**config.mk**
```make
export PLATFORM = ihp-sg13g2
export DESIGN_NAME = mem_port_arbiter
export DESIGN_NICKNAME = d
export VERILOG_FILES = /design/src/rtl/mem_port_arbiter.sv
export SDC_FILE = /design/constraint.sdc
export NUM_CORES = 1
export LEC_CHECK = 0
export BUFFER_PORTS_ARGS = -buffer_cell sg13g2_buf_4
export CAP_MARGIN = 20
export CORE_ASPECT_RATIO = 0.6
export CORE_MARGIN = 20
export CORE_UTILIZATION = 30
export CTS_CLUSTER_SIZE = 7
export DETAILED_ROUTE_END_ITERATION = 12
export GPL_ROUTABILITY_DRIVEN = 0
export PLACE_DENSITY_LB_ADDON = 0.08
export SYNTH_ARGS = -nofsm -noshare
export SYNTH_HDL_FRONTEND = slang
export SYNTH_SLANG_ARGS = --single-unit
```
**constraint.sdc**
```tcl
create_clock -name clk -period 1.4 [get_ports clk]
set_clock_uncertainty 0.1 [all_clocks]
set_input_delay 0.07 -clock clk [delete_from_list [all_inputs] [get_ports clk]]
set_output_delay 0.07 -clock clk [all_outputs]
set_load 0.1 [all_outputs]
```
**src/rtl/mem_port_arbiter.sv**
```systemverilog
// Shares one memory port between icache and dcache, one transaction at a time.
// MEM_ARB_RR_EN selects round-robin ties; otherwise dcache wins every tie.
module mem_port_arbiter #(
  parameter int unsigned ADDR_W  = 64,
  parameter int unsigned DATA_W  = 64,
  parameter int unsigned TIMEOUT = 255
) (
  input  logic              clk,
  input  logic              rst,
  input  logic              icache_req_valid_i,
  input  logic [ADDR_W-1:0] icache_addr_i,
  input  logic              icache_data_wen_i,
  input  logic [DATA_W-1:0] icache_data_i,
  output logic              icache_data_valid_o,
  output logic [DATA_W-1:0] icache_data_o,
  input  logic              dcache_req_valid_i,
  input  logic [ADDR_W-1:0] dcache_addr_i,
  input  logic              dcache_data_wen_i,
  input  logic [DATA_W-1:0] dcache_data_i,
  output logic              dcache_data_valid_o,
  output logic [DATA_W-1:0] dcache_data_o,
  output logic              mem_req_valid_o,
  output logic [ADDR_W-1:0] mem_addr_o,
  output logic              mem_data_wen_o,
  output logic [DATA_W-1:0] mem_data_o,
  input  logic              mem_data_valid_i,
  input  logic [DATA_W-1:0] mem_data_i,
  output logic [1:0]        grant_o,
  output logic              err_o
);

  typedef enum logic [1:0] {
    IDLE  = 2'd0,
    GNT_I = 2'd1,
    GNT_D = 2'd2
  } state_t;

  localparam logic [15:0] TO_LAST = 16'(TIMEOUT - 1);

  state_t            r_state;
  state_t            w_next;
  logic [15:0]       r_cnt;
  logic              r_req;
  logic [ADDR_W-1:0] r_addr;
  logic              r_wen;
  logic [DATA_W-1:0] r_data;

  logic w_any;
  logic w_pick_d;
  logic w_busy;
  logic w_resp;
  logic w_tmo;
  logic w_done;
  logic w_own_i;
  logic w_own_d;

  assign w_any   = icache_req_valid_i | dcache_req_valid_i;
  assign w_own_i = (r_state == GNT_I);
  assign w_own_d = (r_state == GNT_D);
  assign w_busy  = w_own_i | w_own_d;
  assign w_resp  = w_busy & mem_data_valid_i;
  assign w_tmo   = w_busy & (r_cnt == TO_LAST);
  assign w_done  = w_resp | w_tmo;

`ifdef MEM_ARB_RR_EN
  // r_last_d = 1 when dcache held the most recent grant
  logic r_last_d;

  always_comb begin
    w_pick_d = dcache_req_valid_i;
    if (icache_req_valid_i && dcache_req_valid_i)
      w_pick_d = ~r_last_d;
  end

  always_ff @(posedge clk or negedge rst) begin
    if (!rst)
      r_last_d <= 1'b0;
    else if (r_state == IDLE && w_any)
      r_last_d <= w_pick_d;
  end
`else
  always_comb begin
    w_pick_d = dcache_req_valid_i;
  end
`endif

  always_ff @(posedge clk or negedge rst) begin
    if (!rst)
      r_state <= IDLE;
    else
      r_state <= w_next;
  end

  always_comb begin
    w_next = r_state;
    unique case (r_state)
      IDLE: begin
        if (w_any)
          w_next = w_pick_d ? GNT_D : GNT_I;
      end
      GNT_I, GNT_D: begin
        if (w_done)
          w_next = IDLE;
      end
      default: w_next = IDLE;
    endcase
  end

  always_ff @(posedge clk or negedge rst) begin
    if (!rst) begin
      r_cnt  <= '0;
      r_req  <= 1'b0;
      r_addr <= '0;
      r_wen  <= 1'b0;
      r_data <= '0;
    end else begin
      r_req <= (w_next != IDLE);
      if (!w_busy || w_done)
        r_cnt <= '0;
      else
        r_cnt <= r_cnt + 16'd1;
      if (r_state == IDLE && w_any) begin
        r_addr <= w_pick_d ? dcache_addr_i : icache_addr_i;
        r_wen  <= w_pick_d ? dcache_data_wen_i
                           : icache_data_wen_i;
        r_data <= w_pick_d ? dcache_data_i : icache_data_i;
      end
    end
  end

  assign mem_req_valid_o = r_req;
  assign mem_addr_o      = r_addr;
  assign mem_data_wen_o  = r_wen;
  assign mem_data_o      = r_data;
  assign grant_o         = {w_own_d, w_own_i};
  assign err_o           = w_tmo & ~mem_data_valid_i;

  // Timeout completions return zero data
  assign icache_data_valid_o = w_own_i & w_done;
  assign icache_data_o = (w_own_i & w_resp) ? mem_data_i : '0;
  assign dcache_data_valid_o = w_own_d & w_done;
  assign dcache_data_o = (w_own_d & w_resp) ? mem_data_i : '0;

endmodule
```
==> impl_metrics.csv <==
group,metric,value,unit
run_status,outcome,"finished, violations left",
run_status,violations,"fanout limit, setup timing",
timing,min_period,1.436,ns
pwr,powerDensity,928.9,mW/mm^2
critical_path,r2r-end,"r_cnt[13]",
layout,areaGrowthSynthToFinish,119.6,%
detailed_routing,drt_pass1_iterations,5,
layout,finalCoreUtilization,67.53,%
critical_path,rrSetupSlack,0.08,ns
detailed_routing,via_per_inst,5.205,
logic_synthesis,synth.top_cell.area_share,49.96,%
die,die-area,0.06814,sq mm
critical_path,worst_path_largest_cell_delay,0.22,ns
critical_path,cp_data_required_time,1.23,ns
layout,diodes,0,
clock_network,clk_latency,0.29,ns
critical_path,r2r.worst_path.cells,8,
critical_path,path_class,"reg -> out",
timing,tns,-0.04905,ns
clock_network,clkTransAtPathRegs,0.02,ns
placed_design,hpwl,47.19,mm
timing,fmax,696.5,MHz
die,row_count,44,
logic_synthesis,synth_area_leaders,"dfrbpq_1 (50%), a21oi_1 (16%), and2_1 (8.2%), nor2b_1 (8.1%), nor2_1 (7.7%)",
global_route,antenna_found_initial,0,
layout,drive_gt1_share,36.94,%
layout,final_cell_mix,"buf_4 (497), a21oi_1 (259), dlygate4sd3_1 (259)",
critical_path,crit_chain,"and2_1 -> nand4_1 -> o21ai_1 -> and2_1 -> buf_8",
detailed_routing,ant_nets,0,
detailed_routing,wl,61.24,mm
critical_path,crit_fanout,5,
detailed_routing,vias,10290,
logic_synthesis,avgSynthCellArea,14.98,sq um
global_route,overflow,0,
timing,whs,0.01508,ns
timing,finalSetupViolations,2,
die,start_util,30.76,%
detailed_routing,dr_wl_metal3,26.41,mm
critical_path,path_common_cell,"and2_1",
clock_network,cts-htree-levels,5,
global_route,grt_usage,11.07,%
clock_network,cts_tree,"built",
clock_network,clk_path_buf_depth,3,
global_route,grt_first_pass_wirelength,84.87,mm
hold_path,min_delay_path_depth,3,
die,taps,0,
detailed_routing,wl_per_cell,30.99,um
die,ios,590,
pwr,vdd_drop_max,0.01383,V
timing,rsz0062_at_grt,"true",
hold_path,hp-start,"dcache_data_i[16]",
timing,tightest_slew,0.3283,ns
logic_synthesis,ys_ff_latch,148,
logic_synthesis,ys_seq_area_share,49.96,%
critical_path,critPathLaunchType,"flop",
logic_synthesis,syn_inst,969,
critical_path,r2r-start,"r_cnt[7]",
die,core,0.04718,sq mm
critical_path,path_buf_inv,1,
layout,final_common_cell,"buf_4",
timing,drv_fanout,1,
detailed_routing,wl_metal4,1.200,mm
logic_synthesis,synth_area_leader_cell,"dfrbpq_1",
detailed_routing,top_layer_used,"Metal4",
clock_network,cts-buffers-inserted,49,
logic_synthesis,synth_area,0.01451,sq mm
timing,hold_violations,0,
critical_path,slowest_stage,"dfrbpq_1",
clock_network,cts_root_buf,"buf_16",
placed_design,place.port_buffers,589,
critical_path,end_kind,"output pin",
logic_synthesis,synth.distinct_cells,26,
detailed_routing,drtIter0Drc,422,
die,die_h,210.4,um
pwr,p_leak,1392,nW
logic_synthesis,syn_nets,1296,
detailed_routing,drcViolationCount,0,
layout,final_nets,2293,
critical_path,worstPathArrival,1.27,ns
global_route,grt_pass1_vias,10620,
hold_path,hold_path_class,"in -> reg",
timing,setup_ws,-0.03565,ns
hold_path,holdPathEnd,"mem_data_o[16]",
layout,fin_area,0.03186,sq mm
placed_design,placed_area,0.02377,sq mm
critical_path,cpLargestDelayFamily,"simple AND/OR/NAND/NOR gates",
global_route,grt_max_degree,17,
flow_run,cap_violations,0,
timing,slew_headroom,86.91,%
logic_synthesis,yosys_warnings,1,
clock_network,numClockSinks,148,
placed_design,post-place-ws,0.1072,ns
die,dieWidth,323.9,um
detailed_routing,wl_metal2,33.63,mm
timing,drv_slew,0,
timing,period_share,102.5,%
==> how the worst max path moves through the flow <==
stage                     startpoint                   to  slack (ns)  depth (start not counted)
final                       r_cnt[7]  dcache_data_valid_o       -0.04                          5
after global routing       r_cnt[14]  dcache_data_valid_o       -0.12                          5
after CTS                   r_cnt[0]  dcache_data_valid_o       -0.04                          5
after detailed placement    r_cnt[3]            r_cnt[14]        0.11                          6
after global placement    r_state[1]    icache_data_o[59]        0.13                          7
after floorplan             r_cnt[0]  dcache_data_valid_o        0.12                          5
==> final cells by class <==
| class | count | area [sq um] |
|---|---|---|
| inverters | 7 | 38.10 |
| multi-input cells | 729 | 6546 |
| fillers | 2131 | 15320 |
| clock buffers | 49 | 2223 |
| repair buffers | 1031 | 15720 |
| flip-flops and latches | 148 | 7270 |
| clock inverters | 12 | 65.32 |
==> per-stage QoR <==
stage / cells / power [W]
floorplan: 969 / 0.01738
global placement: 1639 / 0.02171
detailed placement: 1639 / 0.02175
CTS: 1968 / 0.02944
global route: 1976 / 0.03054
finish: 1976 / 0.02960
==> cell usage after synthesis <==
| master | instances |
|---|---|
| buf_4 | 2 |
| o21ai_1 | 4 |
| and2_1 | 131 |
| and4_1 | 1 |
| nand2_1 | 8 |
| inv_1 | 7 |
| nor2_1 | 153 |
| nor4_1 | 8 |
| buf_16 | 1 |
| nor4_2 | 1 |
| buf_8 | 3 |
| nand3b_1 | 1 |
| and3_1 | 1 |
| buf_1 | 51 |
| nor3_1 | 4 |
| xnor2_1 | 12 |
| a21oi_1 | 259 |
| dfrbpq_1 | 148 |
| or2_1 | 1 |
| nand3_1 | 3 |
| nand2b_1 | 3 |
| nor2b_1 | 130 |
| nand2_2 | 1 |
| xor2_1 | 3 |
| buf_2 | 28 |
| nand4_1 | 5 |
==> worst register-to-register path, stage delays in order, from the launching register on <==
cell      delay, ns
dfrbpq_1       0.22
and2_1         0.13
nand4_1        0.16
buf_1          0.11
buf_2          0.09
o21ai_1        0.10
buf_2          0.13
buf_2          0.12
nor2_1         0.05
==> repair_timing <==
action | CTS | global route
hold buffers | 260 | 0
pin swaps | 12 | 46
endpoints found under the setup margin | 125 | 134
endpoints found under the hold margin | 139 | 0
gates resized for setup | 89 | 90
setup buffers | 8 | 10
==> per-layer routing <==
| metal | vias up | global-route usage (%) |
|---|---|---|
| Metal5 | - | 0 |
| Metal2 | 4797 | 27.93 |
| Metal1 | 5307 | - |
| Metal3 | 181 | 17.22 |
| Metal4 | 0 | 0.1429 |
==> registers in the layout (all words and copies together), names as in the netlist <==
| name | cells |
|---|---|
| mem_addr_o | 64 |
| mem_data_o | 64 |
| r_cnt | 16 |
| r_state | 2 |
| mem_data_wen_o | 1 |
| mem_req_valid_o | 1 |
==> where the power goes <==
group | total, W | switching, W | internal, W
sequential | 0.00877 | 0.000663 | 0.00811
combinational | 0.0140 | 0.00967 | 0.00429
clock | 0.00687 | 0.00179 | 0.00509
==> cell families (layout without fill, tap and decap cells) <==
| logic type | count (synthesis) | after routing | share of synthesized area, % |
|---|---|---|---|
| simple gates | 451 | 451 | 26.53 |
| compound gates | 263 | 263 | 16.44 |
| buf+inv | 92 | 1099 | 5.564 |
| xor+xnor | 15 | 15 | 1.500 |
| flops | 148 | 148 | 49.96 |
(Power assumes the default switching activity.)
